**src/rtl/wb_pkg.sv**
```systemverilog
// Shared encodings for the register-bank write-back sequencer.
// Holds state encoding, mux codes and the stack-pointer init constant.
package wb_pkg;

  typedef enum logic [2:0] {
    ST_INIT  = 3'd0,
    ST_SP_WR = 3'd1,
    ST_IDLE  = 3'd2,
    ST_WAIT  = 3'd3,
    ST_WRITE = 3'd4
  } wb_state_e;

  typedef logic [2:0] wb_src_t;
  typedef logic [1:0] wb_dst_t;

  // Write-data mux sources; code 7 routes the hard-wired $sp init constant.
  localparam wb_src_t WB_SRC_ALU   = 3'd0;
  localparam wb_src_t WB_SRC_MEM   = 3'd1;
  localparam wb_src_t WB_SRC_HI    = 3'd2;
  localparam wb_src_t WB_SRC_LO    = 3'd3;
  localparam wb_src_t WB_SRC_PC4   = 3'd4;
  localparam wb_src_t WB_SRC_IMM   = 3'd5;
  localparam wb_src_t WB_SRC_SHIFT = 3'd6;
  localparam wb_src_t WB_SRC_CONST = 3'd7;

  localparam wb_dst_t WB_DST_RT = 2'd0;
  localparam wb_dst_t WB_DST_RD = 2'd1;
  localparam wb_dst_t WB_DST_RA = 2'd2;
  localparam wb_dst_t WB_DST_SP = 2'd3;

  localparam logic [31:0] SP_INIT_VALUE = 32'd227;

  localparam int WAIT_MAX_DEFAULT = 40;
  localparam int CNT_W_DEFAULT    = 6;

endpackage

```
**src/rtl/wb_ctrl_if.sv**
```systemverilog
// Request/response bundle between the main control unit and the write-back sequencer.
interface wb_ctrl_if;
  import wb_pkg::*;

  logic    start;
  wb_src_t wb_src;
  wb_dst_t wb_dst;
  logic    src_wait;
  logic    abort;
  wb_src_t mux_wd_sel;
  wb_dst_t mux_wr_sel;
  logic    reg_write;
  logic    busy;
  logic    done;
  logic    timeout;
  logic    init_done;

  modport master (
    output start, wb_src, wb_dst, src_wait, abort,
    input  mux_wd_sel, mux_wr_sel, reg_write, busy, done, timeout, init_done
  );

  modport slave (
    input  start, wb_src, wb_dst, src_wait, abort,
    output mux_wd_sel, mux_wr_sel, reg_write, busy, done, timeout, init_done
  );

endinterface

```
**src/rtl/wb_wait_timer.sv**
```systemverilog
// Stall counter for a pending write-back: clear, count-enable and terminal-count flag.
module wb_wait_timer #(
  parameter int WAIT_MAX = 40,
  parameter int CNT_W    = 6
) (
  input  logic             clk,
  input  logic             reset,
  input  logic             clr_i,
  input  logic             en_i,
  output logic [CNT_W-1:0] cnt_o,
  output logic             tc_o
);

  // tc_o flags the last permitted stall cycle, so WAIT_MAX stall cycles end the request.
  localparam logic [CNT_W-1:0] TC_VAL = CNT_W'(WAIT_MAX - 1);

  logic [CNT_W-1:0] cnt_q;
  logic [CNT_W-1:0] cnt_d;

  always_comb begin
    cnt_d = cnt_q;
    if (clr_i) begin
      cnt_d = '0;
    end else if (en_i) begin
      cnt_d = cnt_q + 1'b1;
    end
  end

  always_ff @(posedge clk or posedge reset) begin
    if (reset) begin
      cnt_q <= '0;
    end else begin
      cnt_q <= cnt_d;
    end
  end

  assign cnt_o = cnt_q;
  assign tc_o  = (cnt_q == TC_VAL);

endmodule

```
**src/rtl/wb_ctrl.sv**
```systemverilog
// Write-back sequencer: one-time $sp init write, then latched write-back requests
// with source stall handling, abort and stall timeout. All outputs are registered.
module wb_ctrl
  import wb_pkg::*;
#(
  parameter int WAIT_MAX = WAIT_MAX_DEFAULT,
  parameter int CNT_W    = CNT_W_DEFAULT
) (
  input  logic       clk,
  input  logic       reset,
  wb_ctrl_if.slave   bus
);

  wb_state_e  state_q;
  wb_src_t    mux_wd_sel_q;
  wb_dst_t    mux_wr_sel_q;
  logic       reg_write_q;
  logic       busy_q;
  logic       done_q;
  logic       timeout_q;
  logic       init_done_q;

  logic             accept;
  logic             tmr_clr;
  logic             tmr_en;
  logic             tmr_tc;
  logic [CNT_W-1:0] tmr_cnt;

  // abort beats start in IDLE, so an aborted cycle never opens a request.
  assign accept  = (state_q == ST_IDLE) && bus.start && !bus.abort;
  assign tmr_clr = accept;
  assign tmr_en  = (state_q == ST_WAIT) && bus.src_wait && !bus.abort;

  wb_wait_timer #(
    .WAIT_MAX (WAIT_MAX),
    .CNT_W    (CNT_W)
  ) u_timer (
    .clk   (clk),
    .reset (reset),
    .clr_i (tmr_clr),
    .en_i  (tmr_en),
    .cnt_o (tmr_cnt),
    .tc_o  (tmr_tc)
  );

  always_ff @(posedge clk or posedge reset) begin
    if (reset) begin
      state_q      <= ST_INIT;
      mux_wd_sel_q <= '0;
      mux_wr_sel_q <= '0;
      reg_write_q  <= 1'b0;
      busy_q       <= 1'b1;
      done_q       <= 1'b0;
      timeout_q    <= 1'b0;
      init_done_q  <= 1'b0;
    end else begin
      done_q    <= 1'b0;
      timeout_q <= 1'b0;
      case (state_q)
        ST_INIT: begin
          state_q      <= ST_SP_WR;
          mux_wd_sel_q <= WB_SRC_CONST;
          mux_wr_sel_q <= WB_DST_SP;
          reg_write_q  <= 1'b1;
          busy_q       <= 1'b1;
        end
        ST_SP_WR: begin
          state_q      <= ST_IDLE;
          mux_wd_sel_q <= '0;
          mux_wr_sel_q <= '0;
          reg_write_q  <= 1'b0;
          busy_q       <= 1'b0;
          init_done_q  <= 1'b1;
        end
        ST_IDLE: begin
          if (accept) begin
            // The selector registers double as the request latch.
            state_q      <= ST_WAIT;
            mux_wd_sel_q <= bus.wb_src;
            mux_wr_sel_q <= bus.wb_dst;
            busy_q       <= 1'b1;
          end
        end
        ST_WAIT: begin
          if (bus.abort) begin
            state_q      <= ST_IDLE;
            mux_wd_sel_q <= '0;
            mux_wr_sel_q <= '0;
            busy_q       <= 1'b0;
          end else if (!bus.src_wait) begin
            state_q     <= ST_WRITE;
            reg_write_q <= 1'b1;
            done_q      <= 1'b1;
          end else if (tmr_tc) begin
            state_q      <= ST_IDLE;
            mux_wd_sel_q <= '0;
            mux_wr_sel_q <= '0;
            busy_q       <= 1'b0;
            timeout_q    <= 1'b1;
          end
        end
        ST_WRITE: begin
          state_q      <= ST_IDLE;
          mux_wd_sel_q <= '0;
          mux_wr_sel_q <= '0;
          reg_write_q  <= 1'b0;
          busy_q       <= 1'b0;
        end
        default: begin
          state_q      <= ST_INIT;
          mux_wd_sel_q <= '0;
          mux_wr_sel_q <= '0;
          reg_write_q  <= 1'b0;
          busy_q       <= 1'b1;
        end
      endcase
    end
  end

  assign bus.mux_wd_sel = mux_wd_sel_q;
  assign bus.mux_wr_sel = mux_wr_sel_q;
  assign bus.reg_write  = reg_write_q;
  assign bus.busy       = busy_q;
  assign bus.done       = done_q;
  assign bus.timeout    = timeout_q;
  assign bus.init_done  = init_done_q;

  logic unused_cnt;
  assign unused_cnt = ^tmr_cnt;

endmodule
```
**src/flat_wrapper.sv**
```systemverilog
// flat-port wrapper written by rule: the top's interface ports become plain ports
module wb_ctrl_flat import wb_pkg::*;
#(
  parameter int WAIT_MAX = WAIT_MAX_DEFAULT,
  parameter int CNT_W    = CNT_W_DEFAULT
)
  (clk, reset, bus_start, bus_wb_src, bus_wb_dst, bus_src_wait, bus_abort, bus_mux_wd_sel, bus_mux_wr_sel, bus_reg_write, bus_busy, bus_done, bus_timeout, bus_init_done);
  wb_ctrl_if bus_i ();
  input  logic clk;
  input  logic reset;
  input wire logic [$bits(bus_i.start)-1:0] bus_start;
  input wire logic [$bits(bus_i.wb_src)-1:0] bus_wb_src;
  input wire logic [$bits(bus_i.wb_dst)-1:0] bus_wb_dst;
  input wire logic [$bits(bus_i.src_wait)-1:0] bus_src_wait;
  input wire logic [$bits(bus_i.abort)-1:0] bus_abort;
  output wire logic [$bits(bus_i.mux_wd_sel)-1:0] bus_mux_wd_sel;
  output wire logic [$bits(bus_i.mux_wr_sel)-1:0] bus_mux_wr_sel;
  output wire logic [$bits(bus_i.reg_write)-1:0] bus_reg_write;
  output wire logic [$bits(bus_i.busy)-1:0] bus_busy;
  output wire logic [$bits(bus_i.done)-1:0] bus_done;
  output wire logic [$bits(bus_i.timeout)-1:0] bus_timeout;
  output wire logic [$bits(bus_i.init_done)-1:0] bus_init_done;
  assign bus_i.start = bus_start;
  assign bus_i.wb_src = bus_wb_src;
  assign bus_i.wb_dst = bus_wb_dst;
  assign bus_i.src_wait = bus_src_wait;
  assign bus_i.abort = bus_abort;
  assign bus_mux_wd_sel = bus_i.mux_wd_sel;
  assign bus_mux_wr_sel = bus_i.mux_wr_sel;
  assign bus_reg_write = bus_i.reg_write;
  assign bus_busy = bus_i.busy;
  assign bus_done = bus_i.done;
  assign bus_timeout = bus_i.timeout;
  assign bus_init_done = bus_i.init_done;
  wb_ctrl #(.WAIT_MAX(WAIT_MAX), .CNT_W(CNT_W)) u_core (.clk(clk), .reset(reset), .bus(bus_i));
endmodule
```
**config.mk**
```make
export PLATFORM = ihp-sg13g2
export DESIGN_NAME = wb_ctrl_flat
export DESIGN_NICKNAME = d
export VERILOG_FILES = /design/src/rtl/wb_pkg.sv /design/src/rtl/wb_ctrl_if.sv /design/src/rtl/wb_wait_timer.sv /design/src/rtl/wb_ctrl.sv /design/src/flat_wrapper.sv
export SDC_FILE = /design/constraint.sdc
export NUM_CORES = 1
export LEC_CHECK = 0
export ABC_AREA = 1
export BUFFER_PORTS_ARGS = -buffer_cell sg13g2_buf_4
export CAP_MARGIN = 30
export CORE_AREA = 18 18 81 84
export DETAILED_ROUTE_END_ITERATION = 10
export DIE_AREA = 0 0 99 102
export PLACE_DENSITY = 0.69
export SLEW_MARGIN = 0
export SYNTH_ARGS = -nofsm -noshare
export SYNTH_HDL_FRONTEND = slang
export SYNTH_SLANG_ARGS = --single-unit
```
**constraint.sdc**
```tcl
create_clock -name clk -period 1 [get_ports clk]
set_clock_uncertainty 0.05 [all_clocks]
set_input_delay 0.15 -clock clk [delete_from_list [all_inputs] [get_ports clk]]
set_output_delay 0.15 -clock clk [all_outputs]
set_load 0.01 [all_outputs]
```
**ihp-sg13g2_excerpts/config.mk**
```make
# Some lines of ihp-sg13g2/config.mk
# A value set with ?= is a default, which the design's own settings replace.
export DONT_USE_CELLS += \
sg13g2_lgcp_1 \
sg13g2_sighold \
sg13g2_slgcp_1 \
sg13g2_dfrbp_2
export CORE_MARGIN ?= 17.5
export PLACE_DENSITY ?= 0.65
export MIN_ROUTING_LAYER    ?= Metal2
export MAX_ROUTING_LAYER    ?= Metal5
```
**ihp-sg13g2_excerpts/tech.lef**
```lef
# Some lines of ihp-sg13g2/lef/sg13g2_tech.lef
LAYER Metal2
  TYPE ROUTING ;
  DIRECTION VERTICAL ;
  PITCH 0.48 ;
  WIDTH 0.20 ;
END Metal2
LAYER Metal3
  TYPE ROUTING ;
  DIRECTION HORIZONTAL ;
  PITCH 0.42 ;
  WIDTH 0.20 ;
END Metal3
LAYER Metal4
  TYPE ROUTING ;
  DIRECTION VERTICAL ;
  PITCH 0.48 ;
  WIDTH 0.20 ;
END Metal4
LAYER Metal5
  TYPE ROUTING ;
  DIRECTION HORIZONTAL ;
  PITCH 0.42 ;
  WIDTH 0.20 ;
END Metal5
# Some lines of ihp-sg13g2/lef/sg13g2_stdcell.lef
SITE CoreSite
  CLASS CORE ;
  SIZE 0.48 BY 3.78 ;
END CoreSite
```
**ihp-sg13g2_excerpts/setRC.tcl**
```tcl
# Some lines of ihp-sg13g2/setRC.tcl
# kohm/um and pF/um, for estimates until the routed wires are extracted.
set_layer_rc -layer Metal2 -resistance 2.53519E-03 -capacitance 1.69121E-04
set_layer_rc -layer Metal3 -resistance 1.54329E-03 -capacitance 1.82832E-04
set_layer_rc -layer Metal4 -resistance 6.31424E-04 -capacitance 1.66454E-04
set_layer_rc -layer Metal5 -resistance 6.84051E-04 -capacitance 8.57431E-05
set_wire_rc -signal -resistance 2.07259E-03 -capacitance 1.73072E-04
set_wire_rc -clock -resistance 2.48603E-03 -capacitance 1.44812E-04
```
**ihp-sg13g2_excerpts/cells.lib**
```liberty
/* Parts of the Liberty data used for synthesis and timing (excerpt, values as in the source).
   Cells: for some kinds of gate, the type with the most total area after synthesis (run 1). It also
   covers part of the worst setup path after synthesis (run 1). Some of that path's arcs have their
   delay table, with only the index points near the path's slews and loads. Further tables are
   examples, with their first few index points only. Other cells, attributes and tables are omitted.
   */
/* ihp-sg13g2/lib/sg13g2_stdcell_typ_1p20V_25C.lib */
library (sg13g2_stdcell_typ_1p20V_25C) {
  delay_model : table_lookup;
  capacitive_load_unit (1,pf);
  leakage_power_unit : "1pW";
  time_unit : "1ns";
  voltage_unit : "1V";
  nom_temperature : 25;
  nom_voltage : 1.2;
  operating_conditions (sg13g2_stdcell_typ_1p20V_25C) {
    process : 1;
    temperature : 25;
    voltage : 1.2;
  }
  power_lut_template (POWER_7x7ds1) {
    variable_1 : input_transition_time;
    variable_2 : total_output_net_capacitance;
  }
  lu_table_template (TIMING_DELAY_7x7ds1) {
    variable_1 : input_net_transition;
    variable_2 : total_output_net_capacitance;
  }
  power_lut_template (passive_POWER_7x1ds1) {
    variable_1 : input_transition_time;
  }
  cell (sg13g2_a21oi_1) {
    area : 9.072;
    cell_leakage_power : 114.477;
    pin (Y) {
      direction : "output";
      function : "!((A1*A2)+B1)";
    }
    pin (A1) {
      direction : "input";
      capacitance : 0.00301392;
    }
    pin (A2) {
      direction : "input";
      capacitance : 0.00304949;
    }
    pin (B1) {
      direction : "input";
      capacitance : 0.00287829;
    }
  }
  cell (sg13g2_buf_4) {
    area : 14.5152;
    pin (X) {
      direction : "output";
      function : "A";
      timing () {
        related_pin : "A";
        timing_sense : positive_unate;
        timing_type : combinational;
        cell_fall (TIMING_DELAY_7x7ds1) {
          index_1 ("0.0186, 0.0966");
          index_2 ("0.001, 0.0936");
          values ( \
            "0.0624446, 0.126646", \
            "0.0998451, 0.165055" \
          );
        }
      }
    }
    pin (A) {
      direction : "input";
      capacitance : 0.00370215;
    }
  }
  cell (sg13g2_dfrbpq_1) {
    area : 48.9888;
    cell_leakage_power : 510.516;
    pin (Q) {
      direction : "output";
      function : "IQ";
      timing () {
        related_pin : "CLK";
        timing_sense : non_unate;
        timing_type : rising_edge;
        cell_rise (TIMING_DELAY_7x7ds1) {
          index_1 ("0.0186, 0.0966, 0.174");
          index_2 ("0.001, 0.0234");
          values ( \
            "0.156312, 0.221556", \
            "0.193883, 0.259702", \
            "0.219552, 0.28525" \
          );
        }
      }
    }
    pin (CLK) {
      direction : "input";
      capacitance : 0.00276968;
      internal_power () {
        rise_power (passive_POWER_7x1ds1) {
          index_1 ("0.0186, 0.0966");
          values ( \
            "0.0110468, 0.0106605" \
          );
        }
      }
    }
    pin (D) {
      direction : "input";
      capacitance : 0.00141962;
    }
    pin (RESET_B) {
      direction : "input";
      capacitance : 0.00508666;
    }
    ff (IQ,IQN) {
      clear : "RESET_B'";
      clocked_on : "CLK";
      next_state : "D";
    }
  }
  cell (sg13g2_inv_1) {
    area : 5.4432;
    cell_leakage_power : 63.0032;
    pin (Y) {
      direction : "output";
      function : "!(A)";
    }
    pin (A) {
      direction : "input";
      capacitance : 0.00286745;
    }
  }
  cell (sg13g2_nand2_1) {
    area : 7.2576;
    cell_leakage_power : 81.2456;
    pin (Y) {
      direction : "output";
      function : "!(A*B)";
      timing () {
        related_pin : "A";
        timing_sense : negative_unate;
        timing_type : combinational;
        cell_rise (TIMING_DELAY_7x7ds1) {
          index_1 ("0.0186, 0.0966");
          index_2 ("0.001, 0.0234, 0.039");
          values ( \
            "0.022718, 0.0868603, 0.130096", \
            "0.0437056, 0.129513, 0.174291" \
          );
        }
      }
      internal_power () {
        related_pin : "B";
        rise_power (POWER_7x7ds1) {
          index_1 ("0.0186, 0.0966, 0.174");
          index_2 ("0.001, 0.0234");
          values ( \
            "0.00191815, 0.00206323", \
            "0.00176814, 0.00192937", \
            "0.00188254, 0.00186873" \
          );
        }
      }
    }
    pin (A) {
      direction : "input";
      capacitance : 0.00288593;
    }
    pin (B) {
      direction : "input";
      capacitance : 0.00297812;
    }
  }
  cell (sg13g2_nand3_1) {
    area : 9.072;
    pin (Y) {
      direction : "output";
      function : "!(A*B*C)";
      timing () {
        related_pin : "A";
        timing_sense : negative_unate;
        timing_type : combinational;
        cell_fall (TIMING_DELAY_7x7ds1) {
          index_1 ("0.0966, 0.174, 0.3294");
          index_2 ("0.001, 0.0234, 0.039");
          values ( \
            "0.0694206, 0.217081, 0.310674", \
            "0.0856332, 0.252329, 0.347774", \
            "0.108146, 0.311207, 0.416124" \
          );
        }
      }
    }
    pin (A) {
      direction : "input";
      capacitance : 0.00287977;
    }
    pin (B) {
      direction : "input";
      capacitance : 0.00300949;
    }
    pin (C) {
      direction : "input";
      capacitance : 0.00297917;
    }
  }
  cell (sg13g2_nor2_2) {
    area : 10.8864;
    pin (Y) {
      direction : "output";
      function : "!(A+B)";
      timing () {
        related_pin : "B";
        timing_sense : negative_unate;
        timing_type : combinational;
        cell_rise (TIMING_DELAY_7x7ds1) {
          index_1 ("0.0186, 0.0966");
          index_2 ("0.0234, 0.039");
          values ( \
            "0.0993172, 0.144975", \
            "0.133242, 0.179925" \
          );
        }
      }
    }
    pin (A) {
      direction : "input";
      capacitance : 0.00580332;
    }
    pin (B) {
      direction : "input";
      capacitance : 0.00560432;
    }
  }
  cell (sg13g2_nor2b_1) {
    area : 9.072;
    pin (Y) {
      direction : "output";
      function : "!(A+!B_N)";
      timing () {
        related_pin : "B_N";
        timing_sense : positive_unate;
        timing_type : combinational;
        cell_rise (TIMING_DELAY_7x7ds1) {
          index_1 ("0.0186, 0.0966");
          index_2 ("0.001, 0.0234");
          values ( \
            "0.0718906, 0.203199", \
            "0.105429, 0.236985" \
          );
        }
      }
    }
    pin (A) {
      direction : "input";
      capacitance : 0.00292348;
    }
    pin (B_N) {
      direction : "input";
      capacitance : 0.00226593;
    }
  }
}
```
# Word-level counts from Yosys, hierarchy flattened
# Index checks and enable logic that the tools add are counted.
# W data, S select, Z words.
[classes] addsub=1 bitwise=1 mux=32 reduce_logical=11 n_eq_ne=11
[op_table] op="$mux W3" count=8
[op_table] op="$mux W1" count=13
[op_table] op="$mux W6" count=2
[op_table] op="$pmux W3 S4" count=1
[op_table] op="$pmux W3 S3" count=1
[op_table] op="$mux W2" count=4
[op_table] op="$add A6 B1 Y6 const B" count=1
[op_table] op="$eq A3 B2 Y1 const B" count=2
[op_table] op="$eq A6 B6 Y1 const B" count=1
[op_table] op="$pmux W1 S3" count=2
[op_table] op="$pmux W2 S3" count=1
[op_table] op="$reduce_and A3 Y1" count=2
[op_table] op="$logic_and A1 B1 Y1" count=4
[op_table] op="$ne A2 B2 Y1 const B" count=2
[op_table] op="$ne A4 B3 Y1 const B" count=1
[op_table] op="$eq A3 B1 Y1 const B" count=1
[op_table] op="$eq A3 B3 Y1 const B" count=1
[op_table] op="$logic_not A3 Y1" count=1
[op_table] op="$ne A3 B2 Y1 const B" count=1
[op_table] op="$ne A3 B3 Y1 const B" count=1
[op_table] op="$ne A2 B1 Y1 const B" count=1
[op_table] op="$reduce_and A2 Y1" count=1
[op_table] op="$reduce_bool A2 Y1" count=1
[op_table] op="$reduce_or A2 Y1" count=1
[op_table] op="2 further kinds" count=2
[word_totals] inputBits=10 register_bits=19

# Depth between registers and ports, before layout
# Gate-level depths: netlist (run 1).
[logic_depth] word_depth=5 depth_mapped=8 mapped_depth_nobuf=7

# Hierarchy
# From an unflattened synthesis (run 1), not the netlist that was laid out.
[unflattened] cells_unflattened=112 hier_area_um2=1698.3
[by_module_without_submodules] module="wb_ctrl" area_each_um2=1159.4 seq_area_each_um2=636.9 cells_each=77 instances=1
[by_module_without_submodules] module="wb_wait_timer" area_each_um2=538.9 seq_area_each_um2=293.9 cells_each=35 instances=1

# Worst setup path before layout (run 1)
# Ideal clock, no wire load.
[synth_timing] kind="register to register" from="register u_core.state_q[1]" to="register u_core.u_timer.cnt_q[5], in the netlist u_core.u_timer.cnt_o[5]" setup_slack_ps=101 path_stages_with_launch=7 setup_time_ps=121 n_path_buf=1 arrival_ps=728 required_ps=829 cell_sequence="dfrbpq_1 > nand3_1 > buf_4 > nor2_2 > nand3_1 > nand2_1 > nor2b_1"
[synth_via] elab_chain_cells=4 word_cells_on_any_way=8
[synth_rtl] item="from (decl)" line="wb_ctrl.sv:14" text="wb_state_e state_q;"
[synth_rtl] item="from (signal assigned)" line="wb_ctrl.sv:48" text="state_q <= ST_INIT;"
[synth_rtl] item="from (signal assigned)" line="wb_ctrl.sv:61" text="state_q <= ST_SP_WR;"
[synth_rtl] item="from (signal assigned)" line="wb_ctrl.sv:68" text="state_q <= ST_IDLE;"
[synth_rtl] item="$eq A3 B2 Y1 (on tied branches)" line="wb_ctrl.sv:30, wb_ctrl.sv:32"
[synth_rtl] item="$logic_and A1 B1 Y1 (on tied branches) (2 in series)" line="wb_ctrl.sv:30, wb_ctrl.sv:32"
[synth_rtl] item="$mux W6 / $reduce_bool A2 Y1 (equally long branches)"
[synth_rtl] item="to (signal assigned)" line="wb_wait_timer.sv:33" text="cnt_q <= cnt_d;"
[synth_rtl] item="to (decl)" line="wb_wait_timer.sv:17" text="logic [CNT_W-1:0] cnt_q;"
# Several ways; a longest one is shown, not always the timed one.
# A chain may end at the register's enable or synchronous reset.

# Final worst setup path (run 1)
[layout_timing] from="register u_core.state_q[2]" to="register u_core.u_timer.cnt_q[1], in the netlist u_core.u_timer.cnt_o[1]"
# Same word-level chain as after synthesis.

# Cells and area after synthesis (run 1), for the excerpt's cell types
[synth_cells_by_type] lib_cell="dfrbpq_1" count=19 total_area_um2=930.8
[synth_cells_by_type] lib_cell="nand2_1" count=28 total_area_um2=203.2
[synth_cells_by_type] lib_cell="a21oi_1" count=8 total_area_um2=72.6
[synth_cells_by_type] lib_cell="inv_1" count=12 total_area_um2=65.3
[synth_cells_by_type] lib_cell="nand3_1" count=6 total_area_um2=54.4
[synth_cells_by_type] lib_cell="nor2_2" count=4 total_area_um2=43.5
[synth_cells_by_type] lib_cell="buf_4" count=1 total_area_um2=14.5
[synth_cells_by_type] lib_cell="nor2b_1" count=1 total_area_um2=9.1
[synth_cells_by_type] lib_cell="other types (9)" count=27 total_area_um2=272.2
[synth_cells_by_type] lib_cell="total" count=106 total_area_um2=1665.6

# Cell delays on the worst setup path before layout (run 1)
# Ideal clock, no wire load.
[synth_launch] kind="register to register" launch_clk_at_ns=0.0000
[synth_arcs] lib_cell="dfrbpq_1" arc="CLK->Q" edges="rise->rise" input_transition_ns=0.0000 load_pF=0.0180 arc_delay_ns=0.1968
[synth_arcs] lib_cell="nand3_1" arc="C->Y" edges="rise->fall" input_transition_ns=0.0825 load_pF=0.0036 arc_delay_ns=0.0941
[synth_arcs] lib_cell="buf_4" arc="A->X" edges="fall->fall" input_transition_ns=0.0596 load_pF=0.0247 arc_delay_ns=0.0987
[synth_arcs] lib_cell="nor2_2" arc="B->Y" edges="fall->rise" input_transition_ns=0.0348 load_pF=0.0235 arc_delay_ns=0.1068
[synth_arcs] lib_cell="nand3_1" arc="A->Y" edges="rise->fall" input_transition_ns=0.1150 load_pF=0.0057 arc_delay_ns=0.1051
[synth_arcs] lib_cell="nand2_1" arc="A->Y" edges="fall->rise" input_transition_ns=0.0866 load_pF=0.0023 arc_delay_ns=0.0458
[synth_arcs] lib_cell="nor2b_1" arc="B_N->Y" edges="rise->rise" input_transition_ns=0.0342 load_pF=0.0014 arc_delay_ns=0.0810
[synth_path_end] arrival_ns=0.7284 required_ns=0.8294 setup_slack_ns=0.1011

==> reports/results.txt, run 1 <==
Critical Path Fanout Max - 7
Syn Area/Cell - 15.7 um2
Place WS - -0.0447 ns
Synth Instances - 106
Total Routing Usage GR - 4.56%
Slew @ Worst Pin - 0.152 ns
Final setup violation count - 4
GRT overflow - 0
Synth Warn # - 1
Vias - 873
Cell Pwr Density - 1230 nW/um2
Pins over their fanout limit - 0
Max-cap violation count - 0
DRC Markers - 0
CTS tree - built
Vias per cell - 5.36
Fmax - 973 MHz
HPWL Detailed - 2230 um
Number of diodes - 0
Peak supply drop - 16.0 mV
Die W - 99 um
Drt total wl - 3360 um
Pre-antenna DRT Iters - 4
Final ANT Viol Nets - 0
Clock period minus worst slack - 1.03 ns
# nets final - 174
Worst path arrival time - 1.04 ns
Worst hold margin - 0.163 ns
Number of global-route vias before repair - 838
CP Class - flop to flop
Fill count - 219
Clock sinks - 19
Clock Tree Buf Depth - 2
Largest net degree at the start of global routing - 9
Final period utilization - 103%
Hold Path Class - primary input to flop
Max stage delay on crit path - 0.21 ns
Initial Util - 41.5%
Final worst slack - -0.0275 ns
Synthesized cell area - 1670 um2
Chip height - 102 um
Outcome - finished with violations
Core Rows - 17
Final Hold Viols - 0
Buf/Inv on CP - 3
Register area share after synthesis - 55.9%
Share of layout cells above drive strength 1 - 38.7%
Routed WL per cell - 20.6 um
Root buf cell - buf_2
First-pass GRT wire length - 4980 um
Worst Setup End Kind - flop
FF-to-FF Start - u_core.state_q[2]
CP cell instances - inv_4 -> nand3_1 -> nor2_2 -> buf_2 -> buf_1 -> nand2_2 -> a21oi_2
Most common cell after layout, fill and taps aside - buf_1
CP Launch Type - flop
Yosys cell types - 17
Failing checks - negative setup slack
Placed inst area - 2000 um2
RePlAce Congestion - 0.465
Clock buffer count from CTS - 5
Tap cells - 0
Critical path required time - 1.01 ns
Core Area - 4010 um2
Worst-Skew Late Latency - 0.19 ns
Multi-input gate area - 728 um2
Syn Nets - 116
Io pins - 20
Fin area - 2320 um2
Initial antenna violation count - 0
Critical Path Start - u_core.state_q[2]
Port bufs - 19
Synthesis-stage register bit count - 19
Reg2Reg Setup Slack - -0.03 ns
H-tree depth reported by CTS - 2
Area growth syn-to-layout - 39.2%
CP max-delay cell - dfrbpq_2
Slew HR - 93.9%
CTS clk-pin slew, worst paths - 0.05 ns
Pleak - 120 nW
Hold Startpoint - bus_src_wait
Initial DRC count - 56
RSZ-0062 raised after global routing - true
CP delay by family, top - simple AND/OR/NAND/NOR gates
Die ar. - 10100 um2
Most frequent cells in the layout - buf_1, buf_4, nand2_2, dfrbpq_1, nand2_1
Register area - 934 um2
Final slew viol count - 0
logic make-up after synthesis:
group           after synthesis  share of synthesized area (%)
buf+inv                      14                           5.45
compound gates               15                           8.50
flops                        19                           55.9
simple gates                 58                           30.2
timing repair:
| action | 4_1_cts | 5_1_grt |
|---|---|---|
| endpoints found under the setup margin | 10 | 14 |
| pin swaps | 6 | 9 |
| setup buffers | 11 | 16 |
| resized for setup | 2 | 24 |
| hold buffers | 0 | 0 |
synth_stat cells:
cell	instances	area, um2
nand2_2	3	32.7
nand3_1	6	54.4
inv_4	1	10.9
a21oi_1	8	72.6
nand2_1	28	203
o21ai_1	6	54.4
inv_1	12	65.3
buf_4	1	14.5
nand3b_1	5	63.5
nor3_1	2	18.1
nor2_1	4	29.0
dfrbpq_1	19	931
nand4_1	2	21.8
nand2b_1	3	27.2
a21oi_2	1	14.5
nor2b_1	1	9.07
nor2_2	4	43.5
final cells by class:
type	instances	share of cell area, %
flip-flops and latches	19	40.3
multi-input cells	73	31.4
repair buffers	52	22.8
inverters	13	3.36
clock buffers	5	1.96
clock inverters	1	0.235
power breakdown:
group / internal [mW] / total, mW / switching (mW)
Sequential: 1.42 / 1.53 / 0.113
Combinational: 0.514 / 1.07 / 0.557
Clock: 0.102 / 0.259 / 0.156
Total: 2.03 / 2.86 / 0.827
per-layer routing:
| layer | routed length, um | track usage [%] | vias up | part of all wire, % |
|---|---|---|---|---|
| Metal5 | 0 | 0 | - | 0 |
| Metal4 | 168 | 0.141 | 0 | 5.0 |
| Metal3 | 1270 | 6.65 | 35 | 38 |
| Metal2 | 1920 | 12.0 | 366 | 57 |
| Metal1 | - | - | 472 | - |
final timing paths:
| path | end | cells past startpoint |
|---|---|---|
| setup / recovery | u_core.u_timer.cnt_o[1] | 7 |
| hold / removal | u_core.state_q[2] | 3 |
| setup reg to reg | u_core.u_timer.cnt_o[1] | 7 |
| hold reg to reg | u_core.bus.init_done | 1 |
| max in group asynchronous | u_core.bus.mux_wd_sel[0] | 3 |
| min in group asynchronous | u_core.bus.mux_wr_sel[0] | 2 |
registers in the layout, summed over array words and instances, names as in the netlist:
signal / flops
u_core.bus.mux_wd_sel: 3
u_core.bus.timeout: 1
u_core.state_q: 3
u_core.u_timer.cnt_o: 6
u_core.bus.busy: 1
u_core.bus.done: 1
u_core.bus.reg_write: 1
u_core.bus.init_done: 1
u_core.bus.mux_wr_sel: 2
stage by stage:
step	power [mW]	instances	util, %	setup TNS (ns)
final	2.86	163	57.8	-0.0511
after global routing	3.05	163	57.8	-0.879
after CTS	2.68	150	53.2	0
after detailed placement	2.37	133	49.8	-0.0907
after global placement	2.34	133	49.8	-0.00294
after floorplan	2.03	106	-	0
tightest hold or removal path: stages:
cell and delay, ns:
buf_4 0.07, nand2b_1 0.10, nor2_1 0.05
No activity file was read; power rests on OpenSTA's default activity.
==> inputs of run 2 (changes only) <==
--- a/config.mk
+++ b/config.mk
@@ -11,7 +11,7 @@
 export CORE_AREA = 18 18 81 84
 export DETAILED_ROUTE_END_ITERATION = 10
 export DIE_AREA = 0 0 99 102
-export PLACE_DENSITY = 0.69
+export PLACE_DENSITY = 0.65
 export SLEW_MARGIN = 0
 export SYNTH_ARGS = -nofsm -noshare
 export SYNTH_HDL_FRONTEND = slang
==> reports/results.txt, run 2 (synthesized netlist as in run 1, its figures left out) <==
Slew HR - 90.5% (-3.4 points)
Tot Pwr - 2.85 mW (-0.24%)
CP Launch Type - flop
Routed WL per cell - 20.4 um (-0.99%)
Pins over their fanout limit - 0 (unchanged)
Worst Setup End Kind - flop
Port bufs - 19 (unchanged)
Drt total wl - 3180 um (-5.2%)
Initial DRC count - 67 (+20%)
CTS tree - built
Clock sinks - 19 (unchanged)
Slew @ Worst Pin - 0.237 ns (+0.0855 ns)
Fmax - 997 MHz (+2.5%)
GRT overflow - 0 (unchanged)
Wl on Metal2 - 1710 um (-11%)
Top Metal Used - Metal4
Fin area - 2240 um2 (-3.4%)
Final worst slack - -0.00264 ns (+0.0249 ns)
Most common cell after layout, fill and taps aside - nand2_1
Worst path arrival time - 1.03 ns (about the same)
CP Class - flop to flop
Final period utilization - 100% (-2.5 points)
Chip height - 102 um (unchanged)
Number of global-route vias before repair - 829 (-1.1%)
Placed inst area - 2010 um2 (+0.55%)
Area growth syn-to-layout - 34.5%
Root buf cell - buf_2
Max reg flops - 6 (unchanged)
Critical Path Fanout Max - 6 (-1)
Die W - 99 um (unchanged)
RSZ-0062 raised after global routing - true
Hold Path Class - primary input to flop
Initial antenna violation count - 0 (unchanged)
Core Rows - 17 (unchanged)
Core Area - 4010 um2 (unchanged)
Layout Utilization - 55.9% (-1.9 points)
Clock Tree Buf Depth - 2 (unchanged)
Max-cap violation count - 0 (unchanged)
Failing checks - negative setup slack
Die ar. - 10100 um2 (unchanged)
Worst-Skew Late Latency - 0.20 ns (about the same)
Peak supply drop - 16.9 mV (+5.9%)
HPWL Detailed - 2300 um (+3.1%)
Final setup violation count - 2 (-2)
Most frequent cells in the layout - nand2_1, buf_1, buf_4, dfrbpq_1, inv_1
Largest net degree at the start of global routing - 9 (unchanged)
Cell Pwr Density - 1270 nW/um2 (+3.2%)
CTS clk-pin slew, worst paths - 0.06 ns (about the same)
Pre-antenna DRT Iters - 4 (unchanged)
Pleak - 122 nW (+1.9%)
Io pins - 20 (unchanged)
Vias per cell - 5.44 (+1.6%)
Initial Util - 41.5% (unchanged)
First-pass GRT wire length - 5040 um (+1.3%)
Vias - 849 (-2.7%)
Share of layout cells above drive strength 1 - 29.5% (-9.2 points)
H-tree depth reported by CTS - 2 (unchanged)
Clock buffer count from CTS - 5 (unchanged)
# nets final - 167 (-4.0%)
Clock period minus worst slack - 1.00 ns (-0.0249 ns)
Outcome - finished with violations
Final slew viol count - 0 (unchanged)
Tap cells - 0 (unchanged)
WL Metal3 - 1380 um (+9.1%)
Number of diodes - 0 (unchanged)
DRC Markers - 0 (unchanged)
Critical path required time - 1.03 ns (+0.02 ns)
Place WS - -0.0701 ns (-0.0254 ns)
Metal4 WL - 83 um (-51%)
Final Hold Viols - 0 (unchanged)
Total Routing Usage GR - 4.72% (+0.17 points)
RePlAce Congestion - 0.457 (-1.7%)
Final ANT Viol Nets - 0 (unchanged)
-- run 2: worst paths after layout --
check | endpoint | start | cells after the start | slack [ns]
worst max-delay path | u_core.bus.mux_wd_sel[2] | u_core.state_q[2] | 8 | -0.003
worst min-delay path | u_core.state_q[0] | bus_start | 3 | 0.13
worst max register to register | u_core.bus.mux_wd_sel[2] | u_core.state_q[2] | 8 | -0.003
worst min register to register | u_core.bus.init_done | u_core.bus.init_done | 1 | 0.24
max in group asynchronous | u_core.bus.mux_wd_sel[2] | reset | 3 | 0.42
min in group asynchronous | u_core.bus.mux_wd_sel[1] | reset | 2 | 0.18
-- run 2: metal layers --
layer / vias to the layer above / track usage (%)
Metal1: 455 / -
Metal2: 377 / 11.7
Metal3: 17 / 7.62
Metal4: 0 / 0
Metal5: - / 0
-- run 2: worst max-delay path, cell delays in order (launching register included) --
cell and delay [ns]:
dfrbpq_2 0.22, buf_8 0.08, nor2_2 0.11, nand2_2 0.07, a21oi_2 0.09, nor2_2 0.08
nand2_2 0.07, nand2_1 0.06, nand2_1 0.04
-- run 2: where the power goes --
group / switching (mW) / internal, mW
Combinational: 0.533 / 0.536
Clock: 0.168 / 0.103
Sequential: 0.0969 / 1.42
Total: 0.798 / 2.06
-- run 2: cell type report --
cell class | count | area [um2]
Sequential cell | 19 | 934
Fill cell | 238 | 1770
Timing Repair Buffer | 45 | 508
Clock buffer | 5 | 45.4
Clock inverter | 1 | 5.44
Multi-Input combinational cell | 73 | 671
Inverter | 13 | 76.2
-- run 2: repair_timing --
item / CTS / global route
gates resized for setup: 0 / 13
setup buffers: 7 / 8
hold endpoints to repair: 0 / 0
hold buffers: 0 / 0
pin swaps: 3 / 3
endpoints found under the setup margin: 11 / 12
-- run 2: metrics by stage --
step                hold WS [ns]  std cells  TNS (ns)
global placement           0.227        135    -0.266
global route               0.113        156    -0.466
floorplan                  0.216        106         0
detailed placement         0.229        135    -0.513
finish                     0.126        156  -0.00511
CTS                        0.127        148         0
==> inputs of run 3 (changes only) <==
--- a/config.mk
+++ b/config.mk
@@ -12,6 +12,7 @@
 export DETAILED_ROUTE_END_ITERATION = 10
 export DIE_AREA = 0 0 99 102
 export PLACE_DENSITY = 0.65
+export REMOVE_ABC_BUFFERS = 1
 export SLEW_MARGIN = 0
 export SYNTH_ARGS = -nofsm -noshare
 export SYNTH_HDL_FRONTEND = slang
==> reports/results.txt, run 3 (synthesized netlist as in run 1, its figures left out) <==
Outcome - finished with violations
Failing checks - negative setup slack
CTS Hold Bufs - 0 (unchanged)
Die W - 99 um (unchanged)
Fmax - 984 MHz (-1.3%)
Root buf cell - buf_2
Critical path required time - 1.02 ns (about the same)
Most common cell after layout, fill and taps aside - nand2_1
Chip height - 102 um (unchanged)
Final slew viol count - 0 (unchanged)
# nets final - 164 (-1.8%)
Number of diodes - 0 (unchanged)
Max-cap violation count - 0 (unchanged)
Hold Path Class - primary input to flop
CTS tree - built
CP max-delay cell - dfrbpq_2
Area growth syn-to-layout - 32.2%
Core Rows - 17 (unchanged)
Critical Path Start - u_core.state_q[2]
Reg2Reg Setup Slack - -0.02 ns (about the same)
Die ar. - 10100 um2 (unchanged)
GRT overflow - 0 (unchanged)
Core Area - 4010 um2 (unchanged)
Top cell by count, worst path - nor2_2
Io pins - 20 (unchanged)
Vias per cell - 5.42 (-0.44%)
Port bufs - 19 (unchanged)
Initial antenna violation count - 0 (unchanged)
RePlAce Congestion - 0.471 (+3.2%)
Final period utilization - 102% (+1.3 points)
Initial Util - 41.5% (unchanged)
Metal4 WL - 79 um (-4.8%)
Clock buffer count from CTS - 5 (unchanged)
Place WS - -0.0507 ns (+0.0194 ns)
Pleak - 125 nW (+2.4%)
WL Metal3 - 1360 um (-1.4%)
Worst Setup End Kind - flop
Final Hold Viols - 0 (unchanged)
Hold Startpoint - bus_start
H-tree depth reported by CTS - 2 (unchanged)
Worst path arrival time - 1.04 ns (about the same)
Clock period minus worst slack - 1.02 ns (+0.0134 ns)
Vias - 829 (-2.4%)
First-pass GRT wire length - 5030 um (-0.16%)
CP Class - flop to flop
HPWL Detailed - 2410 um (+4.6%)
Slew @ Worst Pin - 0.184 ns (-0.0536 ns)
Clock sinks - 19 (unchanged)
Initial DRC count - 47 (-30%)
Total Routing Usage GR - 4.63% (-0.094 points)
RSZ-0062 raised after global routing - true
Max reg flops - 6 (unchanged)
Share of layout cells above drive strength 1 - 30.7% (+1.2 points)
CTS clk-pin slew, worst paths - 0.06 ns (about the same)
Critical Path Fanout Max - 5 (-1)
Largest net degree at the start of global routing - 9 (unchanged)
Setup tns final - -0.0607 ns (-0.0556 ns)
CP Launch Type - flop
Tap cells - 0 (unchanged)
Final setup violation count - 7 (+5)
Top Metal Used - Metal4
Slew HR - 92.7% (+2.1 points)
Number of global-route vias before repair - 802 (-3.3%)
Routed WL per cell - 20.8 um (+1.9%)
Pins over their fanout limit - 0 (unchanged)
Worst hold margin - 0.145 ns (+0.0189 ns)
Drt total wl - 3180 um (about the same)
Wl on Metal2 - 1730 um (+1.3%)
Buf/Inv on CP - 4 (+3)
Clock Tree Buf Depth - 2 (unchanged)
Pre-antenna DRT Iters - 4 (unchanged)
CP cell instances - inv_4 -> nand3_1 -> buf_4 -> buf_8 -> nor2_2 -> nor2_2 -> buf_2 -> nand3b_1 -> nand2_1
Final ANT Viol Nets - 0 (unchanged)
Final worst slack - -0.0160 ns (-0.0134 ns)
Max stage delay on crit path - 0.21 ns (about the same)
DRC Markers - 0 (unchanged)
Most frequent cells in the layout - nand2_1, buf_4, dfrbpq_1, buf_1, inv_1
Cell Pwr Density - 1260 nW/um2 (-1.1%)
Worst-Skew Late Latency - 0.19 ns (about the same)
FF-to-FF Start - u_core.state_q[2]
CP delay by family, top - buffers and inverters
Peak supply drop - 17.9 mV (+5.7%)
-- run 3: changes by cell type in the layout (fill, tap and decap cells not counted), sizes merged --
cell	before	now
buf	50	47
-- run 3: power breakdown --
| group | internal (mW) | total [mW] | switching, mW |
|---|---|---|---|
| logic | 0.505 | 1.01 | 0.501 |
| registers | 1.41 | 1.51 | 0.0935 |
| clock network | 0.102 | 0.259 | 0.157 |
-- run 3: cell type report --
| type | count | area (um2) |
|---|---|---|
| repair buffers | 42 | 477 |
| flip-flops and latches | 19 | 933 |
| clock buffers | 5 | 45.4 |
| inverters | 13 | 76.2 |
| clock inverters | 1 | 5.44 |
| multi-input cells | 73 | 666 |
| fillers | 227 | 1810 |
-- run 3: final timing paths --
kind                                       endpoint  cells after the start
setup / recovery           u_core.bus.mux_wd_sel[2]                      9
hold / removal                    u_core.state_q[0]                      3
setup reg to reg           u_core.bus.mux_wd_sel[2]                      9
hold reg to reg                     u_core.bus.busy                      2
max in group asynchronous  u_core.bus.mux_wr_sel[1]                      3
min in group asynchronous   u_core.u_timer.cnt_o[5]                      2
-- run 3: what timing repair did --
item                                    CTS  global route
pin swaps                                 3             6
setup buffers                             4             6
gates resized for setup                   1             8
endpoints found under the setup margin    9            10
-- run 3: routing by layer --
layer,up-vias,track usage (%)
Metal5,-,0
Metal4,0,0
Metal3,20,7.02
Metal2,358,12.0
Metal1,451,-
-- run 3: tightest hold or removal path, delay by kind of cell --
family,cells,cell delay (ns)
AOI/OAI and AO/OA,2,0.14
buffers and inverters,1,0.06
-- run 3: per-stage QoR --
stage,power [mW],area [um2],cells,utilization (%)
5_1_grt,2.96,2200,153,54.9
3_5_place_dp,2.41,2030,137,50.6
6_report,2.77,2200,153,54.9
2_1_floorplan,2.01,1650,105,-
3_3_place_gp,2.39,2030,137,50.6
4_1_cts,2.72,2120,147,52.9
